[config.mk]
export PLATFORM = ihp-sg13g2
export DESIGN_NAME = mul_div_unit_flat
export DESIGN_NICKNAME = d
export VERILOG_FILES = /design/src/rtl/mul_div_unit_if.sv /design/src/rtl/mul_div_unit.sv /design/src/flat_wrapper.sv
export SDC_FILE = /design/constraint.sdc
export NUM_CORES = 1
export LEC_CHECK = 0
export ABC_CLOCK_PERIOD_IN_PS = 8270
export BUFFER_PORTS_ARGS = -buffer_cell sg13g2_buf_2
export CAP_MARGIN = 15
export CORE_AREA = 20 20 312 315
export CTS_CLUSTER_DIAMETER = 200
export CTS_CLUSTER_SIZE = 8
export DETAILED_ROUTE_END_ITERATION = 12
export DIE_AREA = 0 0 332 335
export PLACE_DENSITY = 0.62
export SLEW_MARGIN = 20
export SYNTH_ARGS = -nofsm -noshare
export SYNTH_HDL_FRONTEND = slang
export SYNTH_SLANG_ARGS = --single-unit
[constraint.sdc]
create_clock -name i_clk -period 8.27 [get_ports i_clk]
set_input_delay 0.4135 -clock i_clk [delete_from_list [all_inputs] [get_ports i_clk]]
set_output_delay 0.4135 -clock i_clk [all_outputs]
set_load 0.02 [all_outputs]
[src/rtl/mul_div_unit_if.sv]
// Operand/control and HI/LO result bundle for the iterative MIPS multiply/divide unit.
interface mul_div_unit_if #(
  parameter int unsigned WIDTH = 32
);
  logic             i_start;
  logic [1:0]       i_op;
  logic [WIDTH-1:0] i_opa;
  logic [WIDTH-1:0] i_opb;
  logic             i_hi_we;
  logic             i_lo_we;
  logic [WIDTH-1:0] i_wdata;
  logic             o_busy;
  logic             o_done;
  logic [WIDTH-1:0] o_hi;
  logic [WIDTH-1:0] o_lo;

  modport master (
    output i_start, i_op, i_opa, i_opb, i_hi_we, i_lo_we, i_wdata,
    input  o_busy, o_done, o_hi, o_lo
  );

  modport slave (
    input  i_start, i_op, i_opa, i_opb, i_hi_we, i_lo_we, i_wdata,
    output o_busy, o_done, o_hi, o_lo
  );
endinterface

[src/rtl/mul_div_unit.sv]
// Iterative MULT/MULTU/DIV/DIVU unit owning HI/LO: one radix-2 step per cycle on
// magnitudes, sign fix-up in a final cycle. MTHI/MTLO write HI/LO directly when idle.
module mul_div_unit #(
  parameter int unsigned     WIDTH   = 32,
  parameter logic [WIDTH-1:0] DIV0_LO = {WIDTH{1'b1}}
) (
  input  logic           i_clk,
  input  logic           i_rst_n,
  mul_div_unit_if.slave  bus
);
  localparam int unsigned CW = $clog2(WIDTH);

  typedef enum logic [1:0] {S_IDLE, S_CALC, S_FIX} state_e;

  state_e             state_q, state_d;
  logic [CW-1:0]      cnt_q, cnt_d;
  logic               is_div_q, is_div_d;
  logic               neg_q, neg_d;
  logic               rem_neg_q, rem_neg_d;
  logic               div0_q, div0_d;
  logic [WIDTH-1:0]   opa_q, opa_d;
  logic [WIDTH-1:0]   m_q, m_d;
  logic [2*WIDTH-1:0] acc_q, acc_d;
  logic [WIDTH-1:0]   hi_q, hi_d;
  logic [WIDTH-1:0]   lo_q, lo_d;
  logic               done_q, done_d;

  logic               signed_op, a_neg, b_neg;
  logic [WIDTH-1:0]   a_mag, b_mag;
  logic [WIDTH:0]     mul_sum;
  logic [2*WIDTH-1:0] mul_next;
  logic [WIDTH:0]     div_shift, div_diff;
  logic [2*WIDTH-1:0] div_next;
  logic [2*WIDTH-1:0] prod_fix;
  logic [WIDTH-1:0]   quo_fix, rem_fix;

  assign signed_op = ~bus.i_op[0];
  assign a_neg     = signed_op & bus.i_opa[WIDTH-1];
  assign b_neg     = signed_op & bus.i_opb[WIDTH-1];
  assign a_mag     = a_neg ? -bus.i_opa : bus.i_opa;
  assign b_mag     = b_neg ? -bus.i_opb : bus.i_opb;

  // Multiply: acc = {partial product, multiplier}; add m on LSB, shift right.
  assign mul_sum  = {1'b0, acc_q[2*WIDTH-1:WIDTH]} + (acc_q[0] ? {1'b0, m_q} : '0);
  assign mul_next = {mul_sum, acc_q[WIDTH-1:1]};

  // Divide: acc = {remainder, dividend/quotient}; restore by keeping the unsubtracted value.
  assign div_shift = {acc_q[2*WIDTH-1:WIDTH], acc_q[WIDTH-1]};
  assign div_diff  = div_shift - {1'b0, m_q};
  assign div_next  = div_diff[WIDTH]
                   ? {div_shift[WIDTH-1:0], acc_q[WIDTH-2:0], 1'b0}
                   : {div_diff[WIDTH-1:0],  acc_q[WIDTH-2:0], 1'b1};

  assign prod_fix = neg_q     ? -acc_q : acc_q;
  assign quo_fix  = neg_q     ? -acc_q[WIDTH-1:0] : acc_q[WIDTH-1:0];
  assign rem_fix  = rem_neg_q ? -acc_q[2*WIDTH-1:WIDTH] : acc_q[2*WIDTH-1:WIDTH];

  always_comb begin
    state_d   = state_q;
    cnt_d     = cnt_q;
    is_div_d  = is_div_q;
    neg_d     = neg_q;
    rem_neg_d = rem_neg_q;
    div0_d    = div0_q;
    opa_d     = opa_q;
    m_d       = m_q;
    acc_d     = acc_q;
    hi_d      = hi_q;
    lo_d      = lo_q;
    done_d    = 1'b0;

    unique case (state_q)
      S_IDLE: begin
        if (bus.i_start) begin
          state_d   = S_CALC;
          cnt_d     = '0;
          is_div_d  = bus.i_op[1];
          neg_d     = a_neg ^ b_neg;
          rem_neg_d = a_neg;
          div0_d    = (bus.i_opb == '0);
          opa_d     = bus.i_opa;
          m_d       = bus.i_op[1] ? b_mag : a_mag;
          acc_d     = {{WIDTH{1'b0}}, (bus.i_op[1] ? a_mag : b_mag)};
        end else begin
          if (bus.i_hi_we) hi_d = bus.i_wdata;
          if (bus.i_lo_we) lo_d = bus.i_wdata;
        end
      end
      S_CALC: begin
        acc_d = is_div_q ? div_next : mul_next;
        cnt_d = cnt_q + 1'b1;
        if (cnt_q == CW'(WIDTH - 1)) state_d = S_FIX;
      end
      S_FIX: begin
        state_d = S_IDLE;
        done_d  = 1'b1;
        if (!is_div_q) begin
          hi_d = prod_fix[2*WIDTH-1:WIDTH];
          lo_d = prod_fix[WIDTH-1:0];
        end else if (div0_q) begin
          hi_d = opa_q;
          lo_d = DIV0_LO;
        end else begin
          hi_d = rem_fix;
          lo_d = quo_fix;
        end
      end
      default: state_d = S_IDLE;
    endcase
  end

  always_ff @(posedge i_clk) begin
    if (!i_rst_n) begin
      state_q   <= S_IDLE;
      cnt_q     <= '0;
      is_div_q  <= 1'b0;
      neg_q     <= 1'b0;
      rem_neg_q <= 1'b0;
      div0_q    <= 1'b0;
      opa_q     <= '0;
      m_q       <= '0;
      acc_q     <= '0;
      hi_q      <= '0;
      lo_q      <= '0;
      done_q    <= 1'b0;
    end else begin
      state_q   <= state_d;
      cnt_q     <= cnt_d;
      is_div_q  <= is_div_d;
      neg_q     <= neg_d;
      rem_neg_q <= rem_neg_d;
      div0_q    <= div0_d;
      opa_q     <= opa_d;
      m_q       <= m_d;
      acc_q     <= acc_d;
      hi_q      <= hi_d;
      lo_q      <= lo_d;
      done_q    <= done_d;
    end
  end

  assign bus.o_busy = (state_q != S_IDLE);
  assign bus.o_done = done_q;
  assign bus.o_hi   = hi_q;
  assign bus.o_lo   = lo_q;
endmodule

[src/flat_wrapper.sv]
// flat-port wrapper written by rule: the top's interface ports become plain ports
module mul_div_unit_flat 
#(
  parameter int unsigned     WIDTH   = 32,
  parameter logic [WIDTH-1:0] DIV0_LO = {WIDTH{1'b1}}
)
  (i_clk, i_rst_n, bus_i_start, bus_i_op, bus_i_opa, bus_i_opb, bus_i_hi_we, bus_i_lo_we, bus_i_wdata, bus_o_busy, bus_o_done, bus_o_hi, bus_o_lo);
  mul_div_unit_if #(.WIDTH(WIDTH)) bus_i ();
  input  logic i_clk;
  input  logic i_rst_n;
  input wire logic [$bits(bus_i.i_start)-1:0] bus_i_start;
  input wire logic [$bits(bus_i.i_op)-1:0] bus_i_op;
  input wire logic [$bits(bus_i.i_opa)-1:0] bus_i_opa;
  input wire logic [$bits(bus_i.i_opb)-1:0] bus_i_opb;
  input wire logic [$bits(bus_i.i_hi_we)-1:0] bus_i_hi_we;
  input wire logic [$bits(bus_i.i_lo_we)-1:0] bus_i_lo_we;
  input wire logic [$bits(bus_i.i_wdata)-1:0] bus_i_wdata;
  output wire logic [$bits(bus_i.o_busy)-1:0] bus_o_busy;
  output wire logic [$bits(bus_i.o_done)-1:0] bus_o_done;
  output wire logic [$bits(bus_i.o_hi)-1:0] bus_o_hi;
  output wire logic [$bits(bus_i.o_lo)-1:0] bus_o_lo;
  assign bus_i.i_start = bus_i_start;
  assign bus_i.i_op = bus_i_op;
  assign bus_i.i_opa = bus_i_opa;
  assign bus_i.i_opb = bus_i_opb;
  assign bus_i.i_hi_we = bus_i_hi_we;
  assign bus_i.i_lo_we = bus_i_lo_we;
  assign bus_i.i_wdata = bus_i_wdata;
  assign bus_o_busy = bus_i.o_busy;
  assign bus_o_done = bus_i.o_done;
  assign bus_o_hi = bus_i.o_hi;
  assign bus_o_lo = bus_i.o_lo;
  mul_div_unit #(.WIDTH(WIDTH), .DIV0_LO(DIV0_LO)) u_core (.i_clk(i_clk), .i_rst_n(i_rst_n), .bus(bus_i));
endmodule
Word level (Yosys, flattened, before mapping)
Cells that the tools add are included.
Operators by class
  $add $sub $neg: 8
  equal/unequal tests: 8
  muxes and demuxes: 28
  bitwise logic cells: 4
  reduce and logical (&&, ||, !) cells: 10
Operators with widths (count)
  $mux W32: 15
  $mux W64: 4
  $neg A32 Y32: 4
  $pmux W32 S2: 2
  $pmux W64 S2: 1
  $neg A64 Y64: 1
  $add A32 B33 Y33: 1
  $sub A33 B32 Y33: 1
  $logic_not A32 Y1: 1
  $pmux W5 S2: 1
  $ne A2 B2 Y1 const B: 4
  $reduce_and A2 Y1: 3
  $reduce_and A3 Y1: 2
  $reduce_bool A2 Y1: 3
  $add A5 B1 Y5 const B: 1
  $eq A5 B5 Y1 const B: 1
  $mux W5: 1
  $mux W2: 2
  $pmux W2 S2: 1
  $and A1 B1 Y1: 2
  $eq A2 B1 Y1 const B: 1
  $eq A2 B2 Y1 const B: 1
  $logic_not A2 Y1: 1
  $ne A2 B1 Y1 const B: 1
  3 further kinds: 3
Word-level totals
  register bits after elaboration: 204
  input port bits: 103
  output and inout bits: 66
  word-level logic and storage cells: 70

Longest topological paths before layout
Gate-level depths: netlist of run 1.
  depth in word-level cells: 6
  gate-level depth with buffers: 22

Least setup slack after synthesis of run 1
Ideal clock, no wire load.
  path kind: input-to-reg
  start point: in bus_i_opa[1]
  end point: reg u_core.acc_q[31]
  library setup time: 0.117 ns
  data arrival time: 2.701 ns
  required time: 8.153 ns
  slack: 5.452 ns
  stages on the path: 20
  path through: buf_4 > nor4_2 > nand3_1 > buf_4 > or4_1 > buf_2 > or4_1 > buf_4 > nor4_2 > nand4_1 > buf_2 > or4_1 > buf_4 > nor3_2 > nor2b_2 > nor2b_1 > o21ai_1 > mux2_1 > a221oi_1 > and2_1
On the way
  cells in the longest elaborated chain, start to end: 5
RTL lines
  from (decl): line flat_wrapper.sv:13  | input wire logic [$bits(bus_i.i_opa)-1:0] bus_i_opa;
  $neg A32 Y32: line mul_div_unit.sv:40  | assign a_mag = a_neg ? -bus.i_opa : bus.i_opa;
  $mux W32: line mul_div_unit.sv:40
  $mux W32: line mul_div_unit.sv:83  | acc_d = {{WIDTH{1'b0}}, (bus.i_op[1] ? a_mag : b_mag)};
  $mux W64: line mul_div_unit.sv:74  | if (bus.i_start) begin
  $pmux W64 S2: line mul_div_unit.sv:72  | unique case (state_q)
  to (signal assigned): line mul_div_unit.sv:122  | acc_q <= '0;
  to (signal assigned): line mul_div_unit.sv:135  | acc_q <= acc_d;
  to (decl): line mul_div_unit.sv:23  | logic [2*WIDTH-1:0] acc_q, acc_d;
No other way between the ends. The select of a mux whose other input is x is not followed.
A chain may end at the register's enable or synchronous reset.

Final worst setup path of run 1
  start point: reg u_core.acc_q[31]
  end point: reg u_core.acc_q[50]
On the way
  cells in the longest elaborated chain, start to end: 4
RTL lines
  $sub A33 B32 Y33: line mul_div_unit.sv:49  | assign div_diff = div_shift - {1'b0, m_q};
  $mux W64: line mul_div_unit.sv:51  | ? {div_shift[WIDTH-1:0], acc_q[WIDTH-2:0], 1'b0}
  $mux W64: line mul_div_unit.sv:90  | acc_d = is_div_q ? div_next : mul_next;
  $pmux W64 S2: line mul_div_unit.sv:72
No other way between the ends.

==> results of run 1 <==
==> kinds of logic after synthesis <==
logic type	after synthesis	share of synthesized area, %
compound gates	742	21.7
xor+xnor	210	9.03
buf+inv	421	9.35
flops	204	29.6
mux	93	5.00
other cells	1	0.0215
simple gates	997	25.3
==> routing by layer <==
metal / global-route usage (%) / share of wire (%)
Metal2: 25.2 / 44
Metal3: 20.0 / 49
Metal4: 0.422 / 6.0
Metal5: 0.198 / 0.72
==> sequential cells by signal (all words and copies together), names as in the netlist <==
register / cells
u_core.acc_q: 64
u_core.bus.o_hi: 32
u_core.bus.o_lo: 32
u_core.m_q: 32
u_core.opa_q: 32
u_core.cnt_q: 5
u_core.state_q: 2
u_core.bus.o_done: 1
u_core.div0_q: 1
u_core.is_div_q: 1
u_core.neg_q: 1
u_core.rem_neg_q: 1
==> layout make-up <==
class,count,area share [%]
timing repair buffer,413,8.87
clock inverter,1,0.0292
inverter,63,0.921
sequential,204,26.8
multi-input combinational,2042,55.3
clock buffer,33,4.02
tie,204,3.98
==> worst register-to-register path, stage delays in order, from the launching register on <==
cell and delay, ns:
dfrbpq_1 0.28, nor2b_1 0.18, a21oi_1 0.14, or2_1 0.17, a221oi_1 0.30, and4_1 0.32, or3_1 0.19, and3_1 0.15
o21ai_1 0.07, a22oi_1 0.16, mux2_1 0.29, nor2_1 0.25, buf_1 0.24, buf_1 0.20, nand3b_1 0.13, xnor2_1 0.11
o21ai_1 0.09
==> power by group through the flow <==
stage          logic (W)  registers (W)  clock network, W
2_1_floorplan   0.000421        0.00145                 0
3_5_place_dp    0.000549        0.00150                 0
5_1_grt         0.000614        0.00150          0.000953
3_3_place_gp    0.000543        0.00150                 0
4_1_cts         0.000551        0.00149          0.000916
6_report        0.000561        0.00149          0.000918
==> stage by stage <==
step | total power [W] | instances | worst slack (ns) | util [%]
5_1_grt | 0.00306 | 2960 | 4.65 | 43.8
6_report | 0.00297 | 2960 | 4.86 | 43.8
2_1_floorplan | 0.00187 | 2871 | 5.45 | -
4_1_cts | 0.00296 | 2960 | 4.93 | 43.8
3_5_place_dp | 0.00205 | 2926 | 4.95 | 42.1
3_3_place_gp | 0.00204 | 2926 | 5.05 | 42.1
==> synth_stat cells (all sizes together) (35+ instances only) <==
| cell | count |
|---|---|
| nand2b | 99 |
| a221oi | 66 |
| xnor2 | 118 |
| nand2 | 286 |
| a22oi | 68 |
| or2 | 35 |
| nor2b | 38 |
| inv | 63 |
| nor2 | 251 |
| a21oi | 233 |
| buf | 358 |
| a21o | 35 |
| xor2 | 92 |
| nor3 | 78 |
| dfrbpq | 204 |
| nand3 | 66 |
| o21ai | 340 |
| mux2 | 93 |
| and2 | 43 |
==> path summary, 6_finish.rpt <==
path	end	slack, ns	cells past startpoint
min reg2reg	u_core.opa_q[10]	0.30	2
max reg2reg	u_core.acc_q[50]	4.86	16
max	u_core.acc_q[50]	4.86	16
min	u_core.opa_q[10]	0.30	2
==> flow_metrics.tcl, run 1 <==
set metrics [dict create \
    final_common_cell "o21ai_1" \
    synth_area_leaders "dfrbpq_1 30%, o21ai_1 9.1%, buf_1 6.7%, a21oi_1 6.3%, nand2_1 6.1%" \
    yosys.area.top_type "dfrbpq_1" \
    dpl.hpwl_mm 82.8 \
    p_switching_w 0.000752 \
    required_ns 8.40 \
    critPathTopFamily "simple AND/OR/NAND/NOR gates" \
    postPlaceCellArea_mm2 0.0357 \
    grtUsageTotal_pct 11.3 \
    slowest_stage "and4_1" \
    hold_buffers 0 \
    cts-root-buf "buf_16" \
    chipHeight_um 335 \
    hold_viol 0 \
    grt_antenna_before_repair 0 \
    clkTransAtPathRegs_ns 0.03 \
    drtPass1Iterations 5 \
    cts_made_buffers 31 \
    hp-class "reg2reg" \
    p_clk_share_pct 30.9 \
    finalSetupViolCount 0 \
    grt_pass1_wl_mm 145 \
    die_w_um 332 \
    globalplace.congestion 0.584 \
    wl_metal3_mm 48.5 \
    pwr-share-seq_pct 50.2 \
    yosys_most_used_dff "dfrbpq_1" \
    final_cell_mix "340 x o21ai_1, 286 x nand2_1, 249 x nor2_1, 245 x buf_1, 233 x a21oi_1" \
    rsz0062_at_grt "false" \
    cts_setup_buffers 0 \
    synth.top_cell.area_share_pct 29.6 \
    fin_skew_ns 0.0184 \
    first_global_vias 19100 \
    fanout_violations 0 \
    clockBufferDepth 3 \
    worst_r2r_startpoint "u_core.acc_q[31]" \
    area_growth_syn_to_layout_pct 10.3 \
    setup-tns-final_ns 0 \
    design_area_mm2 0.0372 \
    layout.nets 3062 \
    combPwrFrac_pct 18.9 \
    port_buffers 168 \
    arrival_ns 3.53 \
    start_util_pct 39.8 \
    maxSlewHeadroom_pct 76.0 \
    hold_start "u_core.opa_q[10]" \
    synth.avg_cell_area_um2 12.7 \
    wl_metal2_mm 43.9 \
    fmax_mhz 294 \
    htree_levels 2 \
    swShare_pct 25.3 \
    nFillCells 5376 \
    vias 19700 \
    grt_max_degree 9 \
    first_iter_violations 1565 \
    ys_types 35 \
    clock_latency_ns 0.28 \
    yosys_warnings 1 \
    period_minus_slack_ns 3.41 \
    layout-drive-gt1-share_pct 7.33 \
    slew_violations 0 \
    wl_metal4_mm 5.98 \
    drc 0 \
    post_cts_resized 0 \
    crit_buf_inv 2 \
    grt_overflow 0 \
    seq_area_frac_synth_pct 29.6 \
    outcome "finished, final reports clean" \
    path_class "reg2reg" \
    dieArea_mm2 0.111 \
    multi_input_area_mm2 0.0206 \
    seqCellArea_mm2 0.00999 \
    ir_worst_vdd_v 0.00183 \
    routed_wl_mm 99.2 \
    power.density_mw_per_mm2 79.8 \
    wire_per_inst_um 33.5 \
    leakage_nw 3130 \
    internal_power_w 0.00221 \
    path_cells "nor2b_1 -> a21oi_1 -> or2_1 -> a221oi_1 -> and4_1 -> or3_1 -> and3_1 -> o21ai_1 -> a22oi_1 -> mux2_1 -> nor2_1 -> buf_1 -> buf_1 -> nand3b_1 -> xnor2_1 -> o21ai_1" \
    viasPerCell 6.64 \
    critPathMaxStageDelay_ns 0.32 \
    ys_ff_latch 204 \
    core_area_mm2 0.0849 \
    io-pin-count 169 \
    syn_area_mm2 0.0338 \
    maxCapViolations 0 \
    synthCells 2668 \
    n_antenna_cell 0 \
    startpoint_type "register" \
    worstSetupEndpointType "register" \
    tightest_slew_ns 0.601 \
    clock_sinks 204 \
    hold_slack_ns 0.303 \
    tapcell.inserted 0 \
    cts_tree "built" \
    fin_crit_sh_pct 41.2 \
    drtAntennaViolNets 0 \
    rows 77 \
    critPathMaxFanout 7 \
    cp-startpoint "u_core.acc_q[31]" \
]
(Power assumes the default switching activity.)
==> run 2, diff against run 1 <==
- ABC_AREA: default -> 1
- ABC_CLOCK_PERIOD_IN_PS: 8270 -> 3090
- CORE_AREA: 20 20 312 315 -> 20 20 299 302
- DIE_AREA: 0 0 332 335 -> 0 0 319 322
- PLACE_DENSITY: 0.62 -> 0.64
- clock period: 8.27 -> 3.09 ns (I/O delays scaled with it)
==> run 2 against run 1 <==
Synthesized cell count fell by 1.6%. Core utilization grew 11 points. The run now ends with setup timing unresolved. Global-route usage increased by 2.1 points. Die area is 7.6% lower. Synthesized area down 8.9%. Highest routed layer unchanged. Largest cell class unchanged. Non-clock buffer count rose by 764.
==> flow_metrics.tcl, run 2 <==
set metrics [dict create \
    p_total_w 0.00832 \
    startpoint_type "register" \
    worstSetupEndpointType "register" \
    grt_overflow 0 \
    synthCells 2624 \
    clockBufferDepth 3 \
    area_growth_syn_to_layout_pct 38.2 \
    clkTransAtPathRegs_ns 0.03 \
    fmax_mhz 238 \
    nFillCells 4512 \
    slew_violations 0 \
    start_util_pct 40.0 \
    synth.most_common_cell "nand2_1" \
    fin_skew_ns 0.0139 \
    synth.avg_cell_area_um2 11.7 \
    period_minus_slack_ns 4.20 \
    path_class "reg2reg" \
    drc 0 \
    dieArea_mm2 0.103 \
    worst_r2r_startpoint "u_core.acc_q[32]" \
    finalSetupViolCount 75 \
    grt_pass1_wl_mm 158 \
    wl_metal4_mm 12.0 \
    die_w_um 319 \
    htree_levels 2 \
    grtUsageTotal_pct 13.4 \
    wl_metal2_mm 51.6 \
    grt_antenna_before_repair 0 \
    seq_area_frac_synth_pct 32.5 \
    violations "setup timing" \
    vias 23300 \
    grt_max_degree 9 \
    holdPathEnd "u_core.opa_q[6]" \
    critPathTopFamily "buffers and inverters" \
    leakage_nw 2360 \
    final_cell_mix "957 x buf_1, 299 x nand2_1, 286 x o21ai_1, 251 x a21oi_1, 240 x inv_1" \
    layout.nets 3929 \
    synth_area_leaders "dfrbpq_1 32%, a21oi_1 9.2%, nand2_1 9.0%, o21ai_1 8.4%, nor2_1 6.3%" \
    hold_start "bus_i_opa[6]" \
    power.density_mw_per_mm2 196 \
    cts_made_buffers 31 \
    hold_viol 0 \
    final.setup.worst_slack_ns -1.11 \
    rsz0062_at_grt "true" \
    crit_buf_inv 43 \
    tapcell.inserted 0 \
    routed_wl_mm 110 \
    crit_top_cell "buf_1" \
    synth.top_cell.area_share_pct 32.5 \
    viasPerCell 6.09 \
    rows 73 \
    dpl.hpwl_mm 83.4 \
    cts-root-buf "buf_16" \
    maxCapViolations 0 \
    drtAntennaViolNets 0 \
    syn_area_mm2 0.0308 \
    core_area_mm2 0.0768 \
    io-pin-count 169 \
    multi_input_area_mm2 0.0185 \
    outcome "finished, violations left" \
    maxSlewHeadroom_pct 82.5 \
    hp-class "in2reg" \
    r2r_slack_ns -1.11 \
    seqCellArea_mm2 0.0100 \
    critPathMaxFanout 3 \
    tightest_slew_ns 0.438 \
    synthTopCellsByCount "380 x nand2_1, 313 x a21oi_1, 286 x o21ai_1, 265 x nor2_1, 258 x inv_1" \
    fin_crit_sh_pct 136 \
    wire_per_inst_um 28.8 \
    yosys_warnings 1 \
    clock_latency_ns 0.27 \
    final_util_pct 55.3 \
    ys_types 33 \
    chipHeight_um 322 \
    layout-drive-gt1-share_pct 13.3 \
    port_buffers 168 \
    r2r_end "u_core.acc_q[35]" \
    required_ns 3.23 \
    first_iter_violations 2061 \
    yosys.area.top_type "dfrbpq_1" \
    cts_tree "built" \
    setup-tns-final_ns -35.56 \
    ir_worst_vdd_v 0.00717 \
    arrival_ns 4.35 \
    wl_metal3_mm 46.4 \
    drtPass1Iterations 5 \
    fanout_violations 0 \
    hold_slack_ns 0.108 \
    n_antenna_cell 0 \
    yosys_most_used_dff "dfrbpq_1" \
    ys_ff_latch 204 \
    clock_sinks 204 \
    critPathMaxStageDelay_ns 0.19 \
    reg2regPathDepth 52 \
    regMostFlops "u_core.acc_q" \
    globalplace.congestion 0.557 \
    hold_buffers 0 \
    largest_register_ffs 64 \
    hold_depth 3 \
    first_global_vias 21400 \
    final_common_cell "buf_1" \
    slowest_stage "dfrbpq_1" \
]
==> run 2: cell types whose count changed after synthesis, sizes merged, moves of 25 or more <==
cell	delta
a21oi	+84
buf	-147
inv	+203
mux2	-93
nand2	+101
nand2b	-25
nand3	+94
nor2	+31
o21ai	-54
or2	-34
xnor2	-43
xor2	-59
==> run 2: how the worst max path moves through the flow <==
stage | from | to | slack, ns | cells past startpoint
after CTS | u_core.acc_q[0] | u_core.acc_q[62] | -0.46 | 39
after detailed placement | u_core.acc_q[0] | u_core.acc_q[62] | -0.61 | 38
after floorplan | u_core.acc_q[1] | u_core.bus.o_hi[29] | -0.18 | 40
final | u_core.acc_q[32] | u_core.acc_q[35] | -1.11 | 52
after global routing | u_core.m_q[1] | u_core.acc_q[35] | -1.27 | 52
after global placement | u_core.acc_q[0] | u_core.acc_q[62] | -0.52 | 38
==> run 2: cell families after synthesis <==
family	share of synthesized area, %
and+or+nand+nor	28.9
xor gates and xnor gates	5.10
buffers and inverters	9.95
other	0.0236
DFF	32.5
AOI/OAI and AO/OA	23.5
==> run 2: stage by stage <==
| step | setup slack, ns | instance area [um2] | instances |
|---|---|---|---|
| after floorplan | -0.176 | 32300 | 2827 |
| after global placement | -0.519 | 36200 | 3315 |
| after detailed placement | -0.609 | 36200 | 3315 |
| after CTS | -0.458 | 41100 | 3770 |
| after global routing | -1.27 | 42500 | 3827 |
| final | -1.11 | 42500 | 3827 |
==> run 2: worst min-delay path, delay by kind of cell <==
| family | cells | cell delay (ns) |
|---|---|---|
| buffers and inverters | 2 | 0.13 |
| AOI/OAI and AO/OA | 1 | 0.05 |
==> run 2: power by group <==
group / internal [W] / total (W) / switching, W
clock: 0.00156 / 0.00245 / 0.000890
sequential: 0.00378 / 0.00388 / 0.0000991
combinational: 0.000767 / 0.00199 / 0.00122
==> run 2: final cells by class <==
cell class	count	area share (%)
inverters	266	3.57
clock inverters	1	0.0256
multi-input cells	1942	43.5
repair buffers	1177	22.3
clock buffers	33	3.52
flip-flops and latches	204	23.5
tie cells	204	3.48
==> run 2: per-layer routing <==
metal   GRT usage (%)  vias up  share of wire (%)
Metal1              -    11100                  -
Metal3           20.3     1493                 42
Metal2           33.1    10700                 47
Metal4           1.78       30                 11
Metal5              0        -               0.12
==> run 2: timing repair <==
item	in CTS	in global routing
cloned	0	0
endpoints found under the setup margin	71	88
setup buffers	429	152
gates resized for setup	83	196
pin swaps	39	131
==> run 3, diff against run 2 <==
- GPL_TIMING_DRIVEN: default -> 0
==> run 3 against run 2 <==
The flow still finishes with violations (setup timing). Core utilization rose by 0.70 points. Final cell count fell by 0.21%. First-iteration DRC count rose by 13%. Clock skew fell by 0.0011 ns. Sequential cell count did not move. Wire length rose by 14%. Maximum frequency fell by 10%. Total power rose by 0.60%. Combinational power rose by 4%. Largest cell class unchanged. Highest routed layer unchanged.
==> flow_metrics.tcl, run 3 (synthesis results as in run 2) <==
set metrics [dict create \
    crit_top_cell "buf_1" \
    arrival_ns 4.82 \
    regMostFlops "u_core.acc_q" \
    p_clk_share_pct 29.2 \
    period_minus_slack_ns 4.69 \
    hold_viol 0 \
    p_switching_w 0.00227 \
    grt_antenna_before_repair 0 \
    path_class "reg2reg" \
    ir_worst_vdd_v 0.00538 \
    combPwrFrac_pct 24.7 \
    cts-root-buf "buf_16" \
    final.setup.worst_slack_ns -1.60 \
    clkTransAtPathRegs_ns 0.03 \
    drtPass1Iterations 7 \
    clock_latency_ns 0.27 \
    dieArea_mm2 0.103 \
    grt_overflow 0 \
    hold_start "bus_i_opa[0]" \
    n_antenna_cell 0 \
    outcome "finished, violations left" \
    internal_power_w 0.00609 \
    pre_cts_ws_ns -1.29 \
    io-pin-count 169 \
    power.density_mw_per_mm2 194 \
    holdPathEnd "u_core.opa_q[0]" \
    maxCapViolations 0 \
    multi_input_area_mm2 0.0185 \
    p_total_w 0.00837 \
    fin_skew_ns 0.0128 \
    vias 24200 \
    startpoint_type "register" \
    tapcell.inserted 0 \
    drc 0 \
    worst_r2r_startpoint "u_core.acc_q[3]" \
    final_cell_mix "923 x buf_1, 309 x nand2_1, 286 x o21ai_1, 254 x a21oi_1, 230 x inv_1" \
    swShare_pct 27.2 \
    routed_wl_mm 125 \
    cts_tree "built" \
    seqCellArea_mm2 0.0100 \
    first_iter_violations 2321 \
    die_w_um 319 \
    layout.nets 3921 \
    drtAntennaViolNets 0 \
    final_common_cell "buf_1" \
    htree_levels 2 \
    required_ns 3.22 \
    slowest_stage "dfrbpq_1" \
    final_util_pct 56.0 \
    viasPerCell 6.33 \
    fanout_violations 0 \
    fmax_mhz 213 \
    nFillCells 4449 \
    grtUsageTotal_pct 15.2 \
    layout-drive-gt1-share_pct 14.4 \
    clockBufferDepth 3 \
    port_buffers 165 \
    rows 73 \
    dpl.hpwl_mm 92.3 \
    hold_depth 3 \
    slew_violations 0 \
    rsz0062_at_grt "true" \
    fin_crit_sh_pct 152 \
    critPathMaxStageDelay_ns 0.18 \
    grt_pass1_wl_mm 174 \
    r2r_end "u_core.bus.o_lo[21]" \
    start_util_pct 40.0 \
    maxSlewHeadroom_pct 80.3 \
    finalSetupViolCount 86 \
    leakage_nw 2350 \
    first_global_vias 22000 \
    chipHeight_um 322 \
    clock_sinks 204 \
    pwr-share-seq_pct 46.2 \
    globalplace.congestion 0.565 \
    grt_max_degree 11 \
    reg2regPathDepth 55 \
    cts_made_buffers 31 \
    wire_per_inst_um 32.8 \
    r2r_slack_ns -1.60 \
    tightest_slew_ns 0.495 \
    largest_register_ffs 64 \
    violations "setup timing" \
    hp-class "in2reg" \
    area_growth_syn_to_layout_pct 39.9 \
    worstSetupEndpointType "register" \
    critPathMaxFanout 5 \
    core_area_mm2 0.0768 \
]
run 3: changes by cell type in the layout (fill, tap and decap cells not counted), sizes merged:
cell / change
buf: -8
run 3: critical path, delay by kind of cell, from the launching register on:
kind	cells	cell delay, ns
buffers and inverters	36	2.79
AND/OR/NAND/NOR	15	1.18
AO/OA/AOI/OAI	3	0.27
flip-flops	1	0.18
XOR/XNOR	1	0.14
run 3: power groups by stage:
stage	registers [W]	clock network (W)	logic [W]
final	0.00386	0.00244	0.00206
after CTS	0.00385	0.00242	0.00188
after floorplan	0.00386	0	0.000948
after global routing	0.00387	0.00253	0.00221
after global placement	0.00388	0	0.00145
after detailed placement	0.00388	0	0.00155
run 3: how the worst max path moves through the flow:
stage,endpoint,slack (ns),startpoint
CTS,u_core.bus.o_lo[25],-0.71,u_core.acc_q[1]
global route,u_core.bus.o_lo[21],-1.83,u_core.acc_q[0]
floorplan,u_core.bus.o_hi[29],-0.18,u_core.acc_q[1]
finish,u_core.bus.o_lo[21],-1.60,u_core.acc_q[3]
detailed placement,u_core.bus.o_hi[18],-1.29,u_core.acc_q[1]
global placement,u_core.acc_q[33],-1.09,u_core.m_q[0]
run 3: what timing repair did:
item,4_1_cts,5_1_grt
pin swaps,61,151
setup endpoints to repair,79,95
hold buffers,0,0
hold endpoints to repair,0,0
setup buffers,576,233
gates resized for setup,173,203
run 3: cell type report:
cell class / count / area share [%]
plain buffers: 206 / 4.06
clock buffers: 33 / 3.48
clock inverters: 1 / 0.0253
inverters: 266 / 3.63
multi-input cells: 1942 / 43.0
flip-flops and latches: 204 / 23.2
tie cells: 204 / 3.44
repair buffers: 963 / 19.1
run 3: metrics by stage:
stage                     TNS, ns  hold WS (ns)  cells  cell area (um2)
after global routing       -88.47        0.0559   3819            43000
after global placement     -58.61         0.272   2992            33800
after floorplan             -1.18         0.254   2827            32300
final                      -66.42        0.0915   3819            43000
after detailed placement   -72.29         0.285   3156            35000
after CTS                  -30.03        0.0759   3759            41600
run 3: per-layer routing:
metal   wire length (um)  part of all wire, %  vias to the layer above  GRT usage (%)
Metal5              1020                 0.81                        -          0.186
Metal4             19600                   16                      121           4.64
Metal3             52200                   42                     2028           23.1
Metal2             52400                   42                    11000           34.5
Metal1                 -                    -                    11100              -
